`config.mk`:
```
export PLATFORM = asap7
export DESIGN_NAME = data_demux1_3_flat
export DESIGN_NICKNAME = d
export VERILOG_FILES = /design/src/rtl/data_demux1_3_pkg.sv /design/src/rtl/data_demux1_3_if.sv /design/src/rtl/data_demux1_3_slot.sv /design/src/rtl/data_demux1_3.sv /design/src/flat_wrapper.sv
export SDC_FILE = /design/constraint.sdc
export NUM_CORES = 1
export LEC_CHECK = 0
export BUFFER_PORTS_ARGS = -buffer_cell BUFx3_ASAP7_75t_R
export CORE_MARGIN = 2
export CORE_UTILIZATION = 48
export CORNER = BC
export DETAILED_ROUTE_END_ITERATION = 10
export GPL_ROUTABILITY_DRIVEN = 0
export PLACE_DENSITY = 0.78
export SLEW_MARGIN = 20
export SYNTH_ARGS = -nofsm -noshare
export SYNTH_HDL_FRONTEND = slang
export SYNTH_SLANG_ARGS = --single-unit
```
`constraint.sdc`:
```
# times in ps, capacitances in fF
create_clock -name clk -period 154 [get_ports clk]
set_input_delay 30.8 -clock clk [delete_from_list [all_inputs] [get_ports clk]]
set_output_delay 30.8 -clock clk [all_outputs]
set_load 0.5 [all_outputs]
```
`src/rtl/data_demux1_3_pkg.sv`:
```
// Shared select encoding and slot state type for the demux and its 3:1 mux partner.
package data_demux_pkg;

  localparam logic [1:0] SEL_NONE = 2'b00;
  localparam logic [1:0] SEL_1    = 2'b01;
  localparam logic [1:0] SEL_2    = 2'b10;
  localparam logic [1:0] SEL_3    = 2'b11;

  typedef enum logic {
    SLOT_EMPTY = 1'b0,
    SLOT_FULL  = 1'b1
  } slot_state_t;

endpackage

```
`src/rtl/data_demux1_3_if.sv`:
```
// Producer/consumer bus of the 1:3 demux; master is the environment, slave is the demux.
interface data_demux1_3_if #(
  parameter int unsigned data_wl = 16,
  parameter int unsigned cnt_wl  = 8
);

  logic [data_wl-1:0] in_data;
  logic [1:0]         in_sel;
  logic               in_valid;
  logic               in_ready;
  logic [data_wl-1:0] out_1_data;
  logic [data_wl-1:0] out_2_data;
  logic [data_wl-1:0] out_3_data;
  logic               out_1_valid;
  logic               out_2_valid;
  logic               out_3_valid;
  logic               out_1_ready;
  logic               out_2_ready;
  logic               out_3_ready;
  logic [cnt_wl-1:0]  drop_cnt;

  modport master (
    output in_data, in_sel, in_valid, out_1_ready, out_2_ready, out_3_ready,
    input  in_ready, out_1_data, out_2_data, out_3_data,
           out_1_valid, out_2_valid, out_3_valid, drop_cnt
  );

  modport slave (
    input  in_data, in_sel, in_valid, out_1_ready, out_2_ready, out_3_ready,
    output in_ready, out_1_data, out_2_data, out_3_data,
           out_1_valid, out_2_valid, out_3_valid, drop_cnt
  );

endinterface

```
`src/rtl/data_demux1_3_slot.sv`:
```
// Single-entry output register slice; a drain and a load in the same cycle keep it full.
module demux_slot
  import data_demux_pkg::*;
#(
  parameter int unsigned data_wl = 16
) (
  input  logic               clk,
  input  logic               rst_n,
  input  logic               i_load,
  input  logic [data_wl-1:0] i_data,
  input  logic               i_out_ready,
  output logic               o_out_valid,
  output logic [data_wl-1:0] o_out_data,
  output logic               o_free
);

  slot_state_t        r_state;
  slot_state_t        w_next;
  logic [data_wl-1:0] r_data;

  // state register
  always_ff @(posedge clk or negedge rst_n) begin
    if (!rst_n) r_state <= SLOT_EMPTY;
    else        r_state <= w_next;
  end

  // next state: fill on load, empty only on a drain without load
  always_comb begin
    w_next = r_state;
    case (r_state)
      SLOT_EMPTY: if (i_load) w_next = SLOT_FULL;
      SLOT_FULL:  if (i_out_ready && !i_load) w_next = SLOT_EMPTY;
      default:    w_next = SLOT_EMPTY;
    endcase
  end

  // data register holds its last value until the next load
  always_ff @(posedge clk or negedge rst_n) begin
    if (!rst_n)      r_data <= '0;
    else if (i_load) r_data <= i_data;
  end

  assign o_out_valid = (r_state == SLOT_FULL);
  assign o_out_data  = r_data;
  assign o_free      = (r_state == SLOT_EMPTY) || i_out_ready;

endmodule

```
`src/rtl/data_demux1_3.sv`:
```
// Registered 1:3 demux: select decode, in_ready mux, three output slots, saturating discard count.
module data_demux1_3
  import data_demux_pkg::*;
#(
  parameter int unsigned data_wl = 16,
  parameter int unsigned cnt_wl  = 8
) (
  input  logic            clk,
  input  logic            rst_n,
  data_demux1_3_if.slave  bus
);

  logic [2:0]        w_free;
  logic [2:0]        w_load;
  logic              w_in_ready;
  logic              w_accept;
  logic              w_drop;
  logic [cnt_wl-1:0] r_drop_cnt;

  // in_ready depends only on the select and the addressed slot, never on in_valid
  always_comb begin
    w_in_ready = 1'b1;
    case (bus.in_sel)
      SEL_1:   w_in_ready = w_free[0];
      SEL_2:   w_in_ready = w_free[1];
      SEL_3:   w_in_ready = w_free[2];
      default: w_in_ready = 1'b1;
    endcase
  end

  assign w_accept = bus.in_valid && w_in_ready;
  assign w_load   = {w_accept && (bus.in_sel == SEL_3),
                     w_accept && (bus.in_sel == SEL_2),
                     w_accept && (bus.in_sel == SEL_1)};
  assign w_drop   = w_accept && (bus.in_sel == SEL_NONE);

  // discard counter sticks at all-ones
  always_ff @(posedge clk or negedge rst_n) begin
    if (!rst_n)                          r_drop_cnt <= '0;
    else if (w_drop && (r_drop_cnt != '1)) r_drop_cnt <= r_drop_cnt + cnt_wl'(1);
  end

  demux_slot #(.data_wl(data_wl)) u_slot_1 (
    .clk(clk), .rst_n(rst_n), .i_load(w_load[0]), .i_data(bus.in_data),
    .i_out_ready(bus.out_1_ready), .o_out_valid(bus.out_1_valid),
    .o_out_data(bus.out_1_data), .o_free(w_free[0])
  );

  demux_slot #(.data_wl(data_wl)) u_slot_2 (
    .clk(clk), .rst_n(rst_n), .i_load(w_load[1]), .i_data(bus.in_data),
    .i_out_ready(bus.out_2_ready), .o_out_valid(bus.out_2_valid),
    .o_out_data(bus.out_2_data), .o_free(w_free[1])
  );

  demux_slot #(.data_wl(data_wl)) u_slot_3 (
    .clk(clk), .rst_n(rst_n), .i_load(w_load[2]), .i_data(bus.in_data),
    .i_out_ready(bus.out_3_ready), .o_out_valid(bus.out_3_valid),
    .o_out_data(bus.out_3_data), .o_free(w_free[2])
  );

  assign bus.in_ready = w_in_ready;
  assign bus.drop_cnt = r_drop_cnt;

endmodule
```
`src/flat_wrapper.sv`:
```
// flat-port wrapper written by rule: the top's interface ports become plain ports
module data_demux1_3_flat import data_demux_pkg::*;
#(
  parameter int unsigned data_wl = 16,
  parameter int unsigned cnt_wl  = 8
)
  (clk, rst_n, bus_in_data, bus_in_sel, bus_in_valid, bus_out_1_ready, bus_out_2_ready, bus_out_3_ready, bus_in_ready, bus_out_1_data, bus_out_2_data, bus_out_3_data, bus_out_1_valid, bus_out_2_valid, bus_out_3_valid, bus_drop_cnt);
  data_demux1_3_if #(.data_wl(data_wl), .cnt_wl(cnt_wl)) bus_i ();
  input  logic clk;
  input  logic rst_n;
  input wire logic [$bits(bus_i.in_data)-1:0] bus_in_data;
  input wire logic [$bits(bus_i.in_sel)-1:0] bus_in_sel;
  input wire logic [$bits(bus_i.in_valid)-1:0] bus_in_valid;
  input wire logic [$bits(bus_i.out_1_ready)-1:0] bus_out_1_ready;
  input wire logic [$bits(bus_i.out_2_ready)-1:0] bus_out_2_ready;
  input wire logic [$bits(bus_i.out_3_ready)-1:0] bus_out_3_ready;
  output wire logic [$bits(bus_i.in_ready)-1:0] bus_in_ready;
  output wire logic [$bits(bus_i.out_1_data)-1:0] bus_out_1_data;
  output wire logic [$bits(bus_i.out_2_data)-1:0] bus_out_2_data;
  output wire logic [$bits(bus_i.out_3_data)-1:0] bus_out_3_data;
  output wire logic [$bits(bus_i.out_1_valid)-1:0] bus_out_1_valid;
  output wire logic [$bits(bus_i.out_2_valid)-1:0] bus_out_2_valid;
  output wire logic [$bits(bus_i.out_3_valid)-1:0] bus_out_3_valid;
  output wire logic [$bits(bus_i.drop_cnt)-1:0] bus_drop_cnt;
  assign bus_i.in_data = bus_in_data;
  assign bus_i.in_sel = bus_in_sel;
  assign bus_i.in_valid = bus_in_valid;
  assign bus_i.out_1_ready = bus_out_1_ready;
  assign bus_i.out_2_ready = bus_out_2_ready;
  assign bus_i.out_3_ready = bus_out_3_ready;
  assign bus_in_ready = bus_i.in_ready;
  assign bus_out_1_data = bus_i.out_1_data;
  assign bus_out_2_data = bus_i.out_2_data;
  assign bus_out_3_data = bus_i.out_3_data;
  assign bus_out_1_valid = bus_i.out_1_valid;
  assign bus_out_2_valid = bus_i.out_2_valid;
  assign bus_out_3_valid = bus_i.out_3_valid;
  assign bus_drop_cnt = bus_i.drop_cnt;
  data_demux1_3 #(.data_wl(data_wl), .cnt_wl(cnt_wl)) u_core (.clk(clk), .rst_n(rst_n), .bus(bus_i));
endmodule
```
==> metrics.md, run 1 <==
| Metric | Value |
|---|---|
| Outcome | `finished, violations left` |
| Failing checks | `setup timing` |
| Worst R2R Setup Slack | `-25 ps` |
| Area grow syn2layout | `50.4%` |
| Syn Std Cell Area | `38.8 um^2` |
| VDD IR max | `7740 uV` |
| Pwr Total | `1.96 mW` |
| Endpoint class of the critical path | `primary output` |
| Final Cycle Share | `1.24` |
| Min Tclk post-route | `191 ps` |
| Initial Utilization | `0.504` |
| CTS tree | `done` |
| Final hold vios | `0` |
| Setup WS post-layout | `-37.4 ps` |
| Post-Syn Instances | `between 200 and 300` |
| Die ar. | `~170 um^2` |
| Post-route DRC | `0` |
| Max incr delay on CP | `48 ps` |
| WL M2 | `just over 300 um` |
| Synth warn | `1` |
| Final std cells w/o fill | `roughly 540` |
| Area post-placement | `51.9 um^2` |
| # H-tree levels | `3` |
| Fin. max-slew vios | `0` |
| I/O pins | `84` |
| CTS max path bufs | `2` |
| Routed WL | `953 um` |
| Pin count of the biggest net entering global routing | `29` |
| Leakage power | `31.2 nW` |
| All-Layer GR Usage | `0.0697` |
| DR vias/cell | `roughly 5.7` |
| Setup crit start kind | `flip-flop` |
| Yosys top cell area share | `0.576` |
| First-pass GRT wire length | `1480 um` |
| Num CTS Buffers | `9` |
| Initial DRC Count | `75` |
| Port bufs | `83` |
| CTS clk-pin slew, worst paths | `23 ps` |
| Skew-Pair Late Insertion Delay | `45 ps` |
| Ant diodes | `0` |
| Number of fill cells in the layout | `424` |
| Die span in x | `roughly 13 um` |
| Multi-input gate area | `13.8 um^2` |
| Final Core Density | `0.758` |
| Final setup fails | `33` |
| Detail Route Antenna Nets | `0` |
| Commonest non-fill, non-tap cell in the layout | `BUFx3` |
| RSZ-0062 raised after global routing | `yes` |
| Row Count | `32` |
| Worst hold slack | `2.37 ps` |
| Via count | `3097` |
| Worst path required time | `123 ps` |
| Dpl cells | `484` |
| Share of post-route cells with drive strength above 1 | `0.472` |
| Dominant cells by area after synthesis | `DFFASRHQNx1, AO21x1, INVx1` |
| Clock Skews | `3.87 ps` |
| Yosys cell types | `24` |
| Die height | `13.0 um` |
| Clock root buffer | `BUFx2` |
| Number of max-cap violations | `0` |
| Min-delay worst type | `in -> reg` |
| Fmax | `about 5.2 GHz` |
| Final HPWL DP | `approximately 690 um` |
| Final Cell Area | `slightly below 60 um^2` |
| Critical Path AT | `about 160 ps` |
| Routed len/inst | `1.76 um` |
| Area occupied by registers | `between 20 and 25 um^2` |
| Vias in the first global route | `between 2000 and 3000` |
| Slew headroom | `0.797` |
| Least-Margin Pin Slew | `64.8 ps` |
| Crit path kind | `reg -> out` |
| Router iterations before antenna repair | `4` |
| DR WL M3 | `453 um` |
| Cell taking the most area after synthesis | `DFFASRHQNx1` |
| Sequential area share after synthesis | `0.576` |
| Commonest cells after routing, fill and taps aside | `BUFx3, DFFASRHQNx1, TIEHIx1` |
| Nets@finish | `499` |
| Pwr dens | `33500 mW/mm^2` |
| Grt total ovfl | `0` |
| Yosys reg bits | `59` |
| Syn Area/Cell | `0.145 um^2` |
| CP cell instances | `NOR2x1 > BUFx3 > NOR2x1 > OR3x1 > BUFx3` |
| DR WL M4 | `134 um` |
| CP max FO | `2` |
| Slowest CP cell | `DFFASRHQNx1` |
| Clock sink count | `59` |
| Core Area | `77.0 um^2` |
[critical path: cells and delay by family (launching register included)]
kind / cells / cell delay, ps
AND/OR/NAND/NOR: 3 / 40
buffers and inverters: 2 / 28
flip-flops: 1 / 48
[final cells by class]
type,instances,area share
repair buffers,151,0.230
tie cells,59,0.0442
multi-input cells,133,0.237
flip-flops and latches,59,0.383
inverters,62,0.0490
clock inverters,3,0.00425
well taps,64,0.0320
clock buffers,12,0.0205
[sequential cells by signal, summed over array words and instances, names as in the netlist]
signal                       flops
u_core.u_slot_1.o_out_valid      1
u_core.u_slot_2.o_out_valid      1
u_core.u_slot_1.o_out_data      16
u_core.u_slot_3.o_out_data      16
u_core.u_slot_2.o_out_data      16
u_core.bus.drop_cnt              8
u_core.u_slot_3.o_out_valid      1
[cell usage after synthesis, drive strengths merged]
cell,number
INV,62
DFFASRHQN,59
AO21,32
NOR2,22
OA21,20
NAND2,18
AND3,14
BUF,13
OR4,6
OAI21,4
OR3,4
OR2,3
XNOR2,3
AND2,1
AND4,1
AOI21,1
AOI22,1
NOR3,1
OA211,1
OR5,1
TIEHI,1
[through the flow]
stage,setup TNS (ps),worst slack [ps]
2_1_floorplan,-146,-19.0
3_3_place_gp,-9.13,-3.20
3_5_place_dp,-24.6,-5.84
4_1_cts,-229,-36.2
5_1_grt,-637,-43.8
6_report,-481,-37.4
[where the power goes]
group	switching, mW	internal (mW)	leakage, nW
Clock	0.220	0.184	1.07
Combinational	0.311	0.486	23.1
Sequential	0.0843	0.671	6.96
Total	0.615	1.34	31.2
[timing repair]
action,4_1_cts,5_1_grt
gates resized for setup,19,17
gates cloned,3,0
hold buffers,19,2
setup buffers,12,9
endpoints found under the hold margin,62,5
pin swaps,8,6
endpoints found under the setup margin,31,45
[routing by layer]
metal | vias to the layer above | share of wire | track usage
M6 | 0 | 0 | 0
M4 | 55 | 0.14 | 0.0319
M3 | 230 | 0.48 | 0.136
M5 | 0 | 0.060 | 0.0312
M2 | 1631 | 0.32 | 0.144
M1 | 1181 | - | -
M7 | - | 0 | 0
[kinds of logic after synthesis]
group	synth area share
xor+xnor	0.0124
flops	0.576
other cells	0.00113
compound gates	0.147
buf+inv	0.0973
simple gates	0.166
[worst paths after layout]
check,from,depth (start not counted),endpoint
max in group asynchronous,rst_n,4,u_core.u_slot_3.o_out_data[0]
min in group asynchronous,rst_n,3,u_core.u_slot_3.o_out_data[7]
min,bus_out_1_ready,3,u_core.u_slot_1.o_out_valid
max reg2reg,u_core.u_slot_1.o_out_valid,6,u_core.u_slot_1.o_out_data[7]
min reg2reg,u_core.u_slot_3.o_out_data[12],2,u_core.u_slot_3.o_out_data[12]
max,u_core.u_slot_1.o_out_valid,5,bus_in_ready
Power figures use the tool's default switching activity.
==> run 2: changes to the inputs <==
Settings changed: ABC_AREA from default to 1, CORE_UTILIZATION 48 to 50.
==> run 2 against run 1 <==
The run still ends with setup timing unresolved. Clock power barely moved. Via count rose by 18%. Synthesized area rose by 31%. Setup slack got worse by 6.8 ps. Utilization fell by 0.76 points. Synthesized cell count rose by 23%. Critical path depth rose by 1. Register-to-register slack got worse by 9 ps. Largest power group unchanged.
==> metrics.md, run 2 <==
| Metric | Value |
|---|---|
| Outcome | `finished, violations left` |
| Failing checks | `setup timing` |
| CP max FO | `3` |
| Hold Path Sink | `u_core.u_slot_1.o_out_valid` |
| Critical Path AT | `167 ps` |
| Post-Syn Instances | `330` |
| Die height | `14.1 um` |
| Count leader, synth | `INVx1` |
| Multi-input gate area | `24.3 um^2` |
| Area post-placement | `between 60 and 70 um^2` |
| Fmax | `5.05 GHz` |
| Crit path kind | `reg -> out` |
| Ant diodes | `0` |
| Place WS | `-21.0 ps` |
| Worst hold slack | `4.66 ps` |
| Yosys top cell area share | `0.441` |
| CTS clk-pin slew, worst paths | `about 22 ps` |
| DR vias/cell | `approximately 5.8` |
| Initial DRC Count | `between 70 and 80` |
| Detail Route Antenna Nets | `0` |
| Nets@finish | `577` |
| Clock root buffer | `BUFx2` |
| Final Cell Area | `72.8 um^2` |
| Yosys reg bits | `59` |
| Number of fill cells in the layout | `between 400 and 500` |
| Final HPWL DP | `around 840 um` |
| Core Area | `97.1 um^2` |
| Number of max-cap violations | `0` |
| Least-Margin Pin Slew | `65.5 ps` |
| Port bufs | `83` |
| All-Layer GR Usage | `0.0706` |
| Worst R2R Path Depth | `9` |
| Hold Path Cell Cnt | `3` |
| Commonest non-fill, non-tap cell in the layout | `BUFx3` |
| Reg-to-Reg Start | `u_core.u_slot_2.o_out_valid` |
| GR Util M2 | `0.145` |
| Routed len/inst | `between 1.5 and 2 um` |
| Dpl cells | `563` |
| Row Count | `36` |
| Grt total ovfl | `0` |
| Synth warn | `1` |
| Sequential area share after synthesis | `0.441` |
| Syn Std Cell Area | `~51 um^2` |
| Main synth FF type | `DFFASRHQNx1` |
| Pwr Total | `~2.1 mW` |
| Yosys cell types | `24` |
| Post-route DRC | `0` |
| Initial Utilization | `0.523` |
| Setup WS post-layout | `-44.2 ps` |
| GR Util M3 | `0.143` |
| Area occupied by registers | `22.4 um^2` |
| Via count | `between 3000 and 4000` |
| Skew-Pair Late Insertion Delay | `45 ps` |
| Clock Skews | `3.29 ps` |
| VDD IR max | `9540 uV` |
| Min Tclk post-route | `approximately 200 ps` |
| Routed WL | `1150 um` |
| I/O pins | `84` |
| Cell taking the most area after synthesis | `DFFASRHQNx1` |
| Commonest cells after routing, fill and taps aside | `BUFx3, INVx1, DFFASRHQNx1, TIEHIx1, OAI21x1` |
| First-pass GRT wire length | `around 1800 um` |
| GRT busiest layer | `M2` |
| DR WL M4 | `124 um` |
| Die ar. | `198 um^2` |
| Slew headroom | `0.795` |
| Worst R2R Setup Slack | `-34 ps` |
| Share of post-route cells with drive strength above 1 | `0.443` |
| Area grow syn2layout | `43.5%` |
| Worst path required time | `123 ps` |
| RSZ-0062 raised after global routing | `yes` |
| # H-tree levels | `3` |
| Fin. max-slew vios | `0` |
| Final hold vios | `0` |
| Vias in the first global route | `3536` |
| Final Cycle Share | `1.29` |
| Syn Area/Cell | `0.154 um^2` |
| Pin count of the biggest net entering global routing | `21` |
| Router iterations before antenna repair | `4` |
| Leakage power | `40.2 nW` |
| Setup crit start kind | `flip-flop` |
| Endpoint class of the critical path | `primary output` |
| CTS tree | `done` |
| DR WL M3 | `570 um` |
| Min-delay worst type | `in -> reg` |
| Final std cells w/o fill | `629` |
| WL M2 | `390 um` |
| Num CTS Buffers | `9` |
| CTS max path bufs | `2` |
| Synth cell count leaders | `INVx1, DFFASRHQNx1, OAI21x1` |
| Crit Reg-Reg Endpoint | `u_core.u_slot_1.o_out_data[10]` |
| Pwr dens | `around 29000 mW/mm^2` |
| M4 GRT Util | `0.0318` |
| Die span in x | `14.1 um` |
| Hold_sp | `bus_out_1_ready` |
| Dominant cells by area after synthesis | `DFFASRHQNx1, OAI21x1, NAND2x1` |
| Clock sink count | `59` |
| Ys async rst share | `1.00` |
| Final setup fails | `63` |
[run 2: kinds of logic after synthesis]
| family | count (synthesis) | synth area share |
|---|---|---|
| xor+xnor | 3 | 0.00948 |
| compound gates | 66 | 0.149 |
| buf+inv | 85 | 0.108 |
| flops | 59 | 0.441 |
| other cells | 1 | 0.000862 |
| simple gates | 116 | 0.292 |
[run 2: cell type report]
| class | instances | share of cell area |
|---|---|---|
| Clock buffer | 12 | 0.0164 |
| Multi-Input combinational cell | 185 | 0.334 |
| Inverter | 68 | 0.0434 |
| Tap cell | 72 | 0.0288 |
| Clock inverter | 3 | 0.00340 |
| Sequential cell | 59 | 0.307 |
| Timing Repair Buffer | 171 | 0.232 |
| Tie cell | 59 | 0.0354 |
[run 2: metrics by stage]
stage                     TNS, ps   util
after floorplan              -506      -
after global placement       -748  0.674
after detailed placement     -864  0.674
after CTS                   -1858  0.735
after global routing        -1973  0.750
final                       -1518  0.750
[run 2: metal layers]
layer  vias up  share of wire
M6           0              0
M2        2007           0.34
M1        1388              -
M5           0          0.053
M3         202           0.50
M7           -              0
M4          69           0.11
[run 2: power breakdown]
part	internal [mW]	switching [mW]
Clock	0.184	0.220
Sequential	0.662	0.0711
Combinational	0.528	0.466
Total	1.37	0.756
[run 2: worst max path at each step]
stage	startpoint	endpoint	slack (ps)	cells past startpoint
after floorplan	u_core.u_slot_3.o_out_valid	u_core.u_slot_1.o_out_data[10]	-15	8
after global placement	bus_in_sel[1]	u_core.u_slot_3.o_out_data[3]	-18	9
after detailed placement	bus_in_sel[1]	u_core.u_slot_3.o_out_data[2]	-21	9
after CTS	u_core.u_slot_2.o_out_valid	bus_in_ready	-48	6
after global routing	u_core.u_slot_2.o_out_valid	bus_in_ready	-54	6
final	u_core.u_slot_1.o_out_valid	bus_in_ready	-44	6
[run 2: critical path, stage by stage (launching register included)]
cell and delay [ps]:
DFFASRHQNx1 47, NOR2x1 15, AOI21x1 14, INVx2 10, BUFx3 14, NAND2x1 9, BUFx3 13
[run 2: timing repair]
action / in CTS / in global routing
setup endpoints to repair: 60 / 66
gates resized for setup: 24 / 20
setup buffers: 20 / 7
pin swaps: 19 / 5
endpoints found under the hold margin: 42 / 0
hold buffers: 20 / 0
cloned: 6 / 1
==> run 3: changes to the inputs <==
Settings changed: CORE_UTILIZATION 50 to 45, MAX_ROUTING_LAYER from default to M5, PLACE_DENSITY 0.78 to 0.71.
==> run 3 against run 2 <==
First-iteration DRC count down 27%. Critical path depth unchanged. Largest power group unchanged. Final area up 2.6%. The flow still finishes with violations (setup timing). Worst hold slack better by 0.99 ps. Register-to-register slack worse by 4 ps. Combinational power up 0.6%. Die area up 7.9%. Utilization down 5.9 points.
==> metrics.md, run 3 (synthesis results as in run 2) <==
| Metric | Value |
|---|---|
| Outcome | `finished, violations left` |
| Failing checks | `setup timing` |
| Power Internal | `1.45 mW` |
| Final Core Density | `0.691` |
| Fin. max-slew vios | `0` |
| Clock root buffer | `BUFx2` |
| Die ar. | `214 um^2` |
| Endpoint class of the critical path | `primary output` |
| Nets@finish | `580` |
| CP max FO | `3` |
| First-pass GRT wire length | `1860 um` |
| Fmax | `5.13 GHz` |
| Initial DRC Count | `54` |
| Commonest non-fill, non-tap cell in the layout | `BUFx3` |
| VDD IR max | `12800 uV` |
| Number of max-cap violations | `0` |
| Share of post-route cells with drive strength above 1 | `0.449` |
| Slew headroom | `0.755` |
| Setup crit start kind | `flip-flop` |
| Crit path kind | `reg -> out` |
| Vias in the first global route | `3543` |
| Initial Utilization | `0.470` |
| Clock Skews | `2.87 ps` |
| Grt total ovfl | `0` |
| Core Area | `108 um^2` |
| RSZ-0062 raised after global routing | `yes` |
| Skew-Pair Late Insertion Delay | `44 ps` |
| Dpl cells | `568` |
| Router iterations before antenna repair | `3` |
| CTS tree | `done` |
| Clock power share | `0.210` |
| Routed len/inst | `1.86 um` |
| Pwr dens | `29300 mW/mm^2` |
| Final Cycle Share | `1.27` |
| Pin count of the biggest net entering global routing | `31` |
| WL M2 | `411 um` |
| Share of power burned in registers | `0.334` |
| Final hold vios | `0` |
| Area occupied by registers | `between 20 and 25 um^2` |
| Num CTS Buffers | `9` |
| Place WS | `-22.2 ps` |
| Routed WL | `~1200 um` |
| Worst setup startpoint | `u_core.u_slot_1.o_out_valid` |
| Port bufs | `83` |
| Hold_sp | `bus_out_1_ready` |
| All-Layer GR Usage | `0.0899` |
| Row Count | `38` |
| Reg-to-Reg Start | `u_core.u_slot_3.o_out_valid` |
| Min-delay worst type | `in -> reg` |
| Commonest cells after routing, fill and taps aside | `BUFx3, DFFASRHQNx1, TIEHIx1` |
| I/O pins | `84` |
| DR WL M4 | `122 um` |
| Final HPWL DP | `roughly 860 um` |
| Die height | `14.6 um` |
| CTS clk-pin slew, worst paths | `approximately 20 ps` |
| Final std cells w/o fill | `between 600 and 700` |
| Clock sink count | `59` |
| Leakage power | `around 43 nW` |
| CTS max path bufs | `2` |
| Setup WS post-layout | `-41.1 ps` |
| Pwr Total | `2.19 mW` |
| Final setup fails | `61` |
| Via count | `3700` |
| Worst path required time | `123 ps` |
| Post-route DRC | `0` |
| DR WL M3 | `594 um` |
| Ant diodes | `0` |
| Area grow syn2layout | `47.2%` |
| Switching power | `0.736 mW` |
| Min Tclk post-route | `~200 ps` |
| Critical Path AT | `164 ps` |
| Detail Route Antenna Nets | `0` |
| Multi-input gate area | `around 24 um^2` |
| Worst hold slack | `5.65 ps` |
| DR vias/cell | `5.81` |
| Die span in x | `14.6 um` |
| # H-tree levels | `3` |
| Number of fill cells in the layout | `536` |
| Logic gate share of total power | `0.456` |
| Switching Share | `0.336` |
| Least-Margin Pin Slew | `around 80 ps` |
==> run 3: final timing paths <==
path	end	slack, ps	cells past startpoint
max	bus_in_ready	-41	6
min	u_core.u_slot_1.o_out_valid	6	3
max reg2reg	u_core.u_slot_2.o_out_data[8]	-38	8
min reg2reg	u_core.u_slot_2.o_out_data[8]	38	1
max in group asynchronous	u_core.u_slot_1.o_out_data[15]	85	4
min in group asynchronous	u_core.u_slot_2.o_out_data[10]	12	3
==> run 3: layout make-up <==
class                      instances  area share
multi-input combinational        185       0.325
sequential                        59       0.299
timing repair buffer             174       0.246
inverter                          68      0.0423
tie                               59      0.0345
tap                               76      0.0297
clock buffer                      16      0.0232
==> run 3: worst max-delay path, stage by stage (launching register included) <==
cell and delay [ps]:
DFFASRHQNx1 47, NOR2x1 15, AOI21x1 15, INVx2 10, BUFx3 15, NAND2x2 7
BUFx3 12
==> run 3: repair_timing <==
action                                  CTS  global route
gates cloned                              7             2
pin swaps                                30            12
endpoints found under the setup margin   60            68
hold endpoints to repair                 43             2
resized for setup                        23            13
setup buffers                            21             7
hold buffers                             16             2
==> run 3: metal layers <==
layer / part of all wire / global-route usage / vias to the layer above
M4: 0.10 / 0.0258 / 62
M3: 0.50 / 0.136 / 201
M6: 0 / - / 0
M1: - / - / 1396
M7: 0 / - / -
M2: 0.35 / 0.146 / 2041
M5: 0.050 / 0.0309 / 0
==> run 3: power by group through the flow <==
stage / sequential [mW] / clock, mW / combinational (mW)
after floorplan: 0.754 / 0 / 0.465
after global placement: 0.752 / 0 / 0.815
after detailed placement: 0.754 / 0 / 0.825
after CTS: 0.732 / 0.464 / 0.964
after global routing: 0.738 / 0.483 / 1.05
final: 0.732 / 0.459 / 0.999
==> run 3: metrics by stage <==
| step | TNS (ps) | cell area (um^2) |
|---|---|---|
| 2_1_floorplan | -506 | 54.8 |
| 3_3_place_gp | -879 | 65.9 |
| 3_5_place_dp | -967 | 65.9 |
| 6_report | -1675 | 74.7 |
| 4_1_cts | -1618 | 72.9 |
| 5_1_grt | -2100 | 74.7 |
